[src/rtl/sr_drv_pkg.sv]
// Shared types and helpers for the SR flip-flop pattern driver.
// Holds the FSM state encoding and the minimal SR excitation function.
package sr_drv_pkg;

    typedef enum logic [2:0] {
        StInit,
        StClear,
        StIdle,
        StDrive,
        StCheck
    } state_e;

    // {s, r} command encodings; s=r=1 is never produced.
    localparam logic [1:0] SrHold = 2'b00;
    localparam logic [1:0] SrSet  = 2'b10;
    localparam logic [1:0] SrRst  = 2'b01;

    function automatic logic [1:0] excite(input logic t, input logic m);
        if (t == m) begin
            return SrHold;
        end
        return t ? SrSet : SrRst;
    endfunction

endpackage

[src/rtl/sr_excite_calc.sv]
// Combinational SR excitation: target bit t against modelled q m.
// Kept as its own block so the rule can be exercised in isolation.
module sr_excite_calc
    import sr_drv_pkg::*;
(
    input  logic t_i,
    input  logic m_i,
    output logic s_o,
    output logic r_o
);

    assign {s_o, r_o} = excite(t_i, m_i);

endmodule

[src/rtl/sr_pattern_driver.sv]
// Replays a latched pattern MSB-first onto an SR flip-flop, two cycles per bit,
// checking the fed-back q after each bit and flagging any disagreement.
module sr_pattern_driver
    import sr_drv_pkg::*;
#(
    parameter int unsigned WIDTH = 8
) (
    input  logic             clock,
    input  logic             reset,
    input  logic             load_valid,
    output logic             load_ready,
    input  logic [WIDTH-1:0] load_data,
    output logic             s,
    output logic             r,
    input  logic             q_fb,
    output logic             busy,
    output logic             done,
    output logic             mismatch
);

    localparam int unsigned IdxW = $clog2(WIDTH);

    state_e            state_q, state_d;
    logic [WIDTH-1:0]  data_q, data_d;
    logic [IdxW-1:0]   idx_q, idx_d;
    logic              qm_q, qm_d;
    logic              s_q, s_d;
    logic              r_q, r_d;
    logic              done_q, done_d;
    logic              mism_q, mism_d;

    logic [IdxW-1:0]   idx_dec;
    logic              cur_bit;
    logic              exc_t;
    logic              exc_s;
    logic              exc_r;

    assign idx_dec = idx_q - IdxW'(1);
    assign cur_bit = data_q[idx_q];
    // In IDLE the first bit comes straight from the port; otherwise the next lower bit.
    assign exc_t   = (state_q == StIdle) ? load_data[WIDTH-1] : data_q[idx_dec];

    sr_excite_calc u_excite (
        .t_i (exc_t),
        .m_i (qm_q),
        .s_o (exc_s),
        .r_o (exc_r)
    );

    always_ff @(posedge clock or negedge reset) begin
        if (!reset) begin
            state_q <= StInit;
            data_q  <= '0;
            idx_q   <= '0;
            qm_q    <= 1'b0;
            s_q     <= 1'b0;
            r_q     <= 1'b0;
            done_q  <= 1'b0;
            mism_q  <= 1'b0;
        end else begin
            state_q <= state_d;
            data_q  <= data_d;
            idx_q   <= idx_d;
            qm_q    <= qm_d;
            s_q     <= s_d;
            r_q     <= r_d;
            done_q  <= done_d;
            mism_q  <= mism_d;
        end
    end

    always_comb begin
        state_d = state_q;
        data_d  = data_q;
        idx_d   = idx_q;
        qm_d    = qm_q;
        s_d     = 1'b0;
        r_d     = 1'b0;
        done_d  = 1'b0;
        mism_d  = mism_q;
        unique case (state_q)
            StInit: begin
                r_d     = 1'b1;
                state_d = StClear;
            end
            StClear: begin
                qm_d    = 1'b0;
                state_d = StIdle;
            end
            StIdle: begin
                if (load_valid) begin
                    data_d     = load_data;
                    mism_d     = 1'b0;
                    idx_d      = IdxW'(WIDTH - 1);
                    {s_d, r_d} = {exc_s, exc_r};
                    state_d    = StDrive;
                end
            end
            StDrive: begin
                qm_d    = cur_bit;
                state_d = StCheck;
            end
            StCheck: begin
                if (q_fb != cur_bit) begin
                    mism_d = 1'b1;
                end
                if (idx_q != '0) begin
                    idx_d      = idx_dec;
                    {s_d, r_d} = {exc_s, exc_r};
                    state_d    = StDrive;
                end else begin
                    done_d  = 1'b1;
                    state_d = StIdle;
                end
            end
            default: state_d = StInit;
        endcase
    end

    always_comb begin
        load_ready = (state_q == StIdle);
        busy       = (state_q == StDrive) || (state_q == StCheck);
        s          = s_q;
        r          = r_q;
        done       = done_q;
        mismatch   = mism_q;
    end

endmodule

[config.mk]
export PLATFORM = ihp-sg13g2
export DESIGN_NAME = sr_pattern_driver
export DESIGN_NICKNAME = d
export VERILOG_FILES = /design/src/rtl/sr_drv_pkg.sv /design/src/rtl/sr_excite_calc.sv /design/src/rtl/sr_pattern_driver.sv
export SDC_FILE = /design/constraint.sdc
export NUM_CORES = 1
export LEC_CHECK = 0
export ABC_CLOCK_PERIOD_IN_PS = 1100
export BUFFER_PORTS_ARGS = -buffer_cell sg13g2_buf_4
export CAP_MARGIN = 20
export CORE_AREA = 18 18 81 84
export CTS_CLUSTER_SIZE = 6
export DETAILED_ROUTE_END_ITERATION = 7
export DIE_AREA = 0 0 99 102
export PLACE_DENSITY = 0.75
export SLEW_MARGIN = 40
export SYNTH_ARGS = -nofsm -noshare
export SYNTH_HDL_FRONTEND = slang
export SYNTH_SLANG_ARGS = --single-unit
[constraint.sdc]
create_clock -name clock -period 1.1 [get_ports clock]
set_input_delay 0.165 -clock clock [delete_from_list [all_inputs] [get_ports clock]]
set_output_delay 0.165 -clock clock [all_outputs]
set_load 0.05 [all_outputs]
==> reports/results.ini, run 1 <==
[worst_setup_path]
end_kind = register
crit_slowest_cell = dfrbpq_1
cp_common_cell = o21ai_1
worstPathMaxFanout = 5
r2r-start = state_q[2]$_DFFE_PN0P_
rr_worst_depth = 5
cp.required_ps = 1160
cp_num_buf_inv = 0
path_cells = nor2b_2, nand2b_2, o21ai_1, nand2_1, o21ai_1
r2r_slack_ps = 80
cp_slowest_stage_delay_ps = 250
critPathLaunchType = register
r2r_end = r$_DFF_PN0_
critPathTopFamily = simple AND/OR/NAND/NOR gates
arrival_ps = 1080
critPathKind = reg -> reg

[timing]
setup_viol = 0
slew_headroom = 0.909
drv_fanout = 0
worstMarginPinSlew_ps = 229
hold_viol = 0
finalWorstPathRequiredPeriod_ps = 1020
slew_violations = 0
whs_ps = 154
period_share = 0.923
finalClockSkew_ps = 3.98
max_freq_mhz = 985

[floorplanning]
tap_cells = 0
die_w_um = 99
ios = 18
coreArea_sq_um = 4010
die_y_um = 102
num_rows = 17
die-area_sq_um = 10100
initial_utilization = 0.439

[clock_network]
cts_root_buf = buf_2
cts_tree = done
ctsHtreeMaxLevel = 2
clock_latency_ps = 190
clkSinkCount = 19
path_clk_slew_ps = 60
cts_inserted_buffers = 5
cts.path.max_buffers = 2

[yosys]
ys_seq_area_frac = 0.528
synth_cells = 92
synth_cell_types = 24
synth.net_count = 104
yosys_warnings = 1
synthFlopType = dfrbpq_1
ys_ff_latch = 19
synthesis.area_sq_um = 1760
syn_area_per_cell_sq_um = 19.1

[power_and_ir_drop]
ir_drop_mv = 9.48
p_per_area_nw_per_um2 = 1330
p_leak_nw = 133

[placed_design]
io_buffers = 17
dpl.cell_count = 112
dp_hpwl_um = 2440
gp_congestion = 0.473
dpl-instance-area_sq_um = 2000

[global_route]
grt_overflow = 0
grt_max_degree = 9
grt_pass1_wl_um = 5030
grt_pass1_vias = 775
antenna_found_initial = 0
track_usage = 0.0474

[layout]
final_common_cell = buf_4
finalNetCount = 132
syn2layout_area_growth_pct = 17.3
stdcell_count = 119
fin_area_sq_um = 2070
final_layout_size_suffix_gt1_frac = 0.269
layout_common_cells = buf_4, dfrbpq_1, mux2_1, nand2_1, buf_2
antenna_cells = 0

[hold_path]
min_path_type = in -> async

[drt]
drc = 0
via_per_inst = 6.04
routedWlPerCell_um = 25.2
wl_um = 2990
drtIter0Drc = 34
ant_nets = 0
num_vias = 719
dr.pass1.iters = 4

[status]
run_status = completed

[flow_run]
cap_violations = 0

-- kinds of logic (layout without fill, tap and decap cells) --
family	Yosys count	after routing	share of synthesized area
flops	19	19	0.528
simple gates	35	35	0.186
xor+xnor	1	1	0.00824
compound gates	17	17	0.0947
buf+inv	8	35	0.0474
mux	12	12	0.135
-- timing repair --
item,in CTS,in global routing
hold buffers,0,0
hold endpoints to repair,0,0
setup buffers,0,1
gates resized for setup,0,5
setup endpoints to repair,0,12
-- through the flow --
stage | setup slack (ps) | util | power, mW | TNS, ps
floorplan | 118 | - | 2.24 | 0
global placement | 106 | 0.498 | 2.47 | 0
detailed placement | 83.1 | 0.498 | 2.52 | 0
CTS | 59.2 | 0.511 | 2.75 | 0
global route | -13.9 | 0.515 | 2.93 | -25.0
finish | 84.4 | 0.515 | 2.75 | 0
-- cell usage after synthesis, types with 3 or more instances --
| cell type | count | area [sq um] |
|---|---|---|
| inv_1 | 5 | 27.2 |
| a21oi_1 | 6 | 54.4 |
| mux2_1 | 11 | 200 |
| nand2b_1 | 3 | 27.2 |
| a22oi_1 | 4 | 43.4 |
| dfrbpq_1 | 19 | 931 |
| nor2b_1 | 5 | 45.4 |
| o21ai_1 | 6 | 54.4 |
| nor2_1 | 3 | 21.8 |
| nand2_1 | 9 | 65.3 |
| and2_1 | 4 | 36.3 |
-- flip-flops by register name, indices dropped and copies added, names as in the netlist --
signal	flops
done	1
qm_q	1
idx_q	3
state_q	3
data_q	8
mismatch	1
s	1
r	1
-- power breakdown --
part	switching, mW	internal (mW)
logic	0.465	0.519
clock network	0.143	0.0930
registers	0.196	1.34
-- layer usage --
layer   vias up  wire (um)  share of wire  track usage
Metal4        0        113          0.038            0
Metal2      307       1630           0.54        0.119
Metal3       22       1250           0.42       0.0743
Metal1      390          -              -            -
Metal5        -          0              0            0
-- worst max-delay path by stage --
stage | from | depth (start not counted) | end
6_report | state_q[2]$_DFFE_PN0P_ | 5 | r$_DFF_PN0_
5_1_grt | state_q[2]$_DFFE_PN0P_ | 5 | r$_DFF_PN0_
4_1_cts | idx_q[1]$_DFFE_PN0P_ | 5 | s$_DFF_PN0_
3_5_place_dp | idx_q[1]$_DFFE_PN0P_ | 5 | s$_DFF_PN0_
3_3_place_gp | state_q[0]$_DFFE_PN0P_ | 5 | data_q[7]$_DFFE_PN0P_
2_1_floorplan | state_q[0]$_DFFE_PN0P_ | 6 | s$_DFF_PN0_
-- layout make-up --
| cell class | instances | area (sq um) |
|---|---|---|
| fill | 232 | 1940 |
| clock buffer | 5 | 45.4 |
| multi-input combinational | 65 | 751 |
| timing repair buffer | 24 | 301 |
| inverter | 5 | 27.2 |
| clock inverter | 1 | 5.44 |
| sequential | 19 | 936 |
Note: power is estimated with default switching activity, not from simulation.
==> run 2: changes to the inputs <==
- ABC_CLOCK_PERIOD_IN_PS: 1100 -> 1000
- CORE_AREA: 18 18 81 84 -> 20 20 83 86
- DIE_AREA: 0 0 99 102 -> 0 0 103 106
- REMOVE_ABC_BUFFERS: default -> 1
- clock period: 1.1 -> 1 ns (I/O delays scaled with it)
==> run 2 against run 1 <==
Core utilization rose by 7.0 points. Worst setup slack got worse by 37 ps. Global-route usage fell by 0.23 points. Clock-buffer cell count did not move.
==> reports/results.ini, run 2 (synthesis gave the netlist of run 1 again) <==
[status]
run_status = completed

[timing]
slew_headroom = 0.940  ; +0.0314
hold_viol = 0  ; unchanged
setup_viol = 0  ; unchanged
setup_tns_ps = 0  ; unchanged
whs_ps = 140  ; -13.6 ps
finalClockSkew_ps = 11.9  ; +7.88 ps
rsz0062_at_grt = true
max_freq_mhz = 1050  ; +6.6%
drv_fanout = 0  ; unchanged
slew_violations = 0  ; unchanged
worstMarginPinSlew_ps = 150  ; -78.8 ps
period_share = 0.953  ; +0.0292
finalWorstPathRequiredPeriod_ps = 953  ; -63.1 ps

[placed_design]
gp_congestion = 0.495  ; +4.7%
dpl-instance-area_sq_um = 2030  ; +1.6%
dp_hpwl_um = 2480  ; +1.7%
io_buffers = 17  ; unchanged

[worst_setup_path]
critPathKind = reg -> reg
critPathLaunchType = register
r2r_slack_ps = 50  ; -40 ps
crit_path_end = r$_DFF_PN0_
crit_slowest_cell = dfrbpq_2
cp-startpoint = idx_q[0]$_DFFE_PN0P_
cp_num_buf_inv = 0  ; unchanged
cp_num_cells = 4  ; -1
cp_slowest_stage_delay_ps = 250  ; about the same
end_kind = register
path_cells = mux4_1, and3_1, or3_1, o21ai_1
critPathTopFamily = flip-flops
arrival_ps = 1010  ; -70 ps
worstPathMaxFanout = 8  ; +3
rr_worst_depth = 4  ; -1
r2r_end = r$_DFF_PN0_
r2r-start = idx_q[0]$_DFFE_PN0P_
cp.required_ps = 1060  ; -100 ps

[drt]
wl_um = 3180  ; +6.3%
routedWlPerCell_um = 24.1  ; -4.2%
drtIter0Drc = 85  ; +150%
num_vias = 781  ; +8.6%
dr.pass1.iters = 4  ; unchanged
via_per_inst = 5.92  ; -2.1%
ant_nets = 0  ; unchanged
drc = 0  ; unchanged

[clock_network]
cts_root_buf = buf_2
clock_latency_ps = 190  ; about the same
hold_buffers = 0  ; unchanged
path_clk_slew_ps = 70  ; about the same
cts_inserted_buffers = 5  ; unchanged
ctsHtreeMaxLevel = 2  ; unchanged
cts_tree = done
clkSinkCount = 19  ; unchanged
cts.path.max_buffers = 2  ; unchanged

[power_and_ir_drop]
p_per_area_nw_per_um2 = 1460  ; +9.9%
ir_drop_mv = 9.61  ; +1.4%
p_leak_nw = 113  ; -15%

[floorplanning]
die-area_sq_um = 10900  ; +8.1%
ios = 18  ; unchanged
num_rows = 16  ; -1
initial_utilization = 0.467  ; +0.0275
coreArea_sq_um = 3770  ; -5.9%
tap_cells = 0  ; unchanged
die_w_um = 103  ; +4.0%
die_y_um = 106  ; +3.9%

[layout]
antenna_cells = 0  ; unchanged
final_common_cell = buf_4
reg_top3 = data_q (8), idx_q (3), state_q (3)
largest_reg_flops = 8  ; unchanged
fin_area_sq_um = 2210  ; +6.8%
layout_common_cells = buf_4, buf_1, dfrbpq_1, mux2_1, buf_2
finalNetCount = 145  ; +9.8%
top_register = data_q
syn2layout_area_growth_pct = 25.3
fin_util = 0.585  ; +0.0697
final_layout_size_suffix_gt1_frac = 0.318  ; +0.0493
fillers = 201  ; -13%

[global_route]
antenna_found_initial = 0  ; unchanged
grt_pass1_vias = 773  ; -0.26%
grt_pass1_wl_um = 5080  ; +1.2%
grt_max_degree = 9  ; unchanged
grt_overflow = 0  ; unchanged
track_usage = 0.0451  ; -0.00227

[hold_path]
min_path_type = in -> reg
holdPathStages = 2

[flow_run]
cap_violations = 0  ; unchanged

-- run 2: cell count changes in the layout (fill, tap and decap cells not counted), sizes merged --
cell and delta:
buf +13
-- run 2: area by class of cell --
| type | instances | area (sq um) | area share |
|---|---|---|---|
| Clock buffer | 5 | 45.4 | 0.0205 |
| Multi-Input combinational cell | 65 | 760 | 0.344 |
| Timing Repair Buffer | 37 | 426 | 0.193 |
| Sequential cell | 19 | 942 | 0.426 |
| Clock inverter | 1 | 5.44 | 0.00247 |
| Inverter | 5 | 29.0 | 0.0131 |
-- run 2: per-layer routing --
| layer | vias up | GRT usage | wire, um |
|---|---|---|---|
| Metal5 | - | 0 | 0 |
| Metal4 | 0 | 0 | 144 |
| Metal3 | 19 | 0.0685 | 1330 |
| Metal2 | 350 | 0.120 | 1710 |
| Metal1 | 412 | - | - |
-- run 2: worst register-to-register path, delay by kind of cell, from the launching register on --
kind	cells	stage delay [ps]
AOI/OAI and AO/OA	1	80
DFF	1	250
muxes	1	250
and+or+nand+nor	2	250
-- run 2: per-stage QoR --
step | instances | power (mW) | setup WS [ps]
after detailed placement | 115 | 2.80 | -18.8
after global routing | 132 | 3.41 | -24.6
after global placement | 115 | 2.76 | 6.44
after CTS | 123 | 3.10 | 13.0
final | 132 | 3.23 | 47.5
after floorplan | 89 | 2.42 | -121
-- run 2: what timing repair did --
item                                    in CTS  in global routing
pin swaps                                    1                  4
setup buffers                                2                  9
endpoints found under the setup margin       5                 12
resized for setup                            4                  9
-- run 2: worst min path at each step --
| stage | from | end | slack (ps) |
|---|---|---|---|
| finish | load_data[1] | data_q[1]$_DFFE_PN0P_ | 140 |
| detailed placement | qm_q$_DFFE_PN0P_ | r$_DFF_PN0_ | 310 |
| global placement | qm_q$_DFFE_PN0P_ | r$_DFF_PN0_ | 290 |
| floorplan | reset | data_q[0]$_DFFE_PN0P_ | 250 |
| CTS | reset | data_q[2]$_DFFE_PN0P_ | 140 |
| global route | reset | data_q[0]$_DFFE_PN0P_ | 120 |
-- run 2: report_power, final --
group | total [mW] | internal [mW] | switching [mW]
combinational | 1.28 | 0.699 | 0.579
sequential | 1.69 | 1.48 | 0.213
clock | 0.261 | 0.102 | 0.159
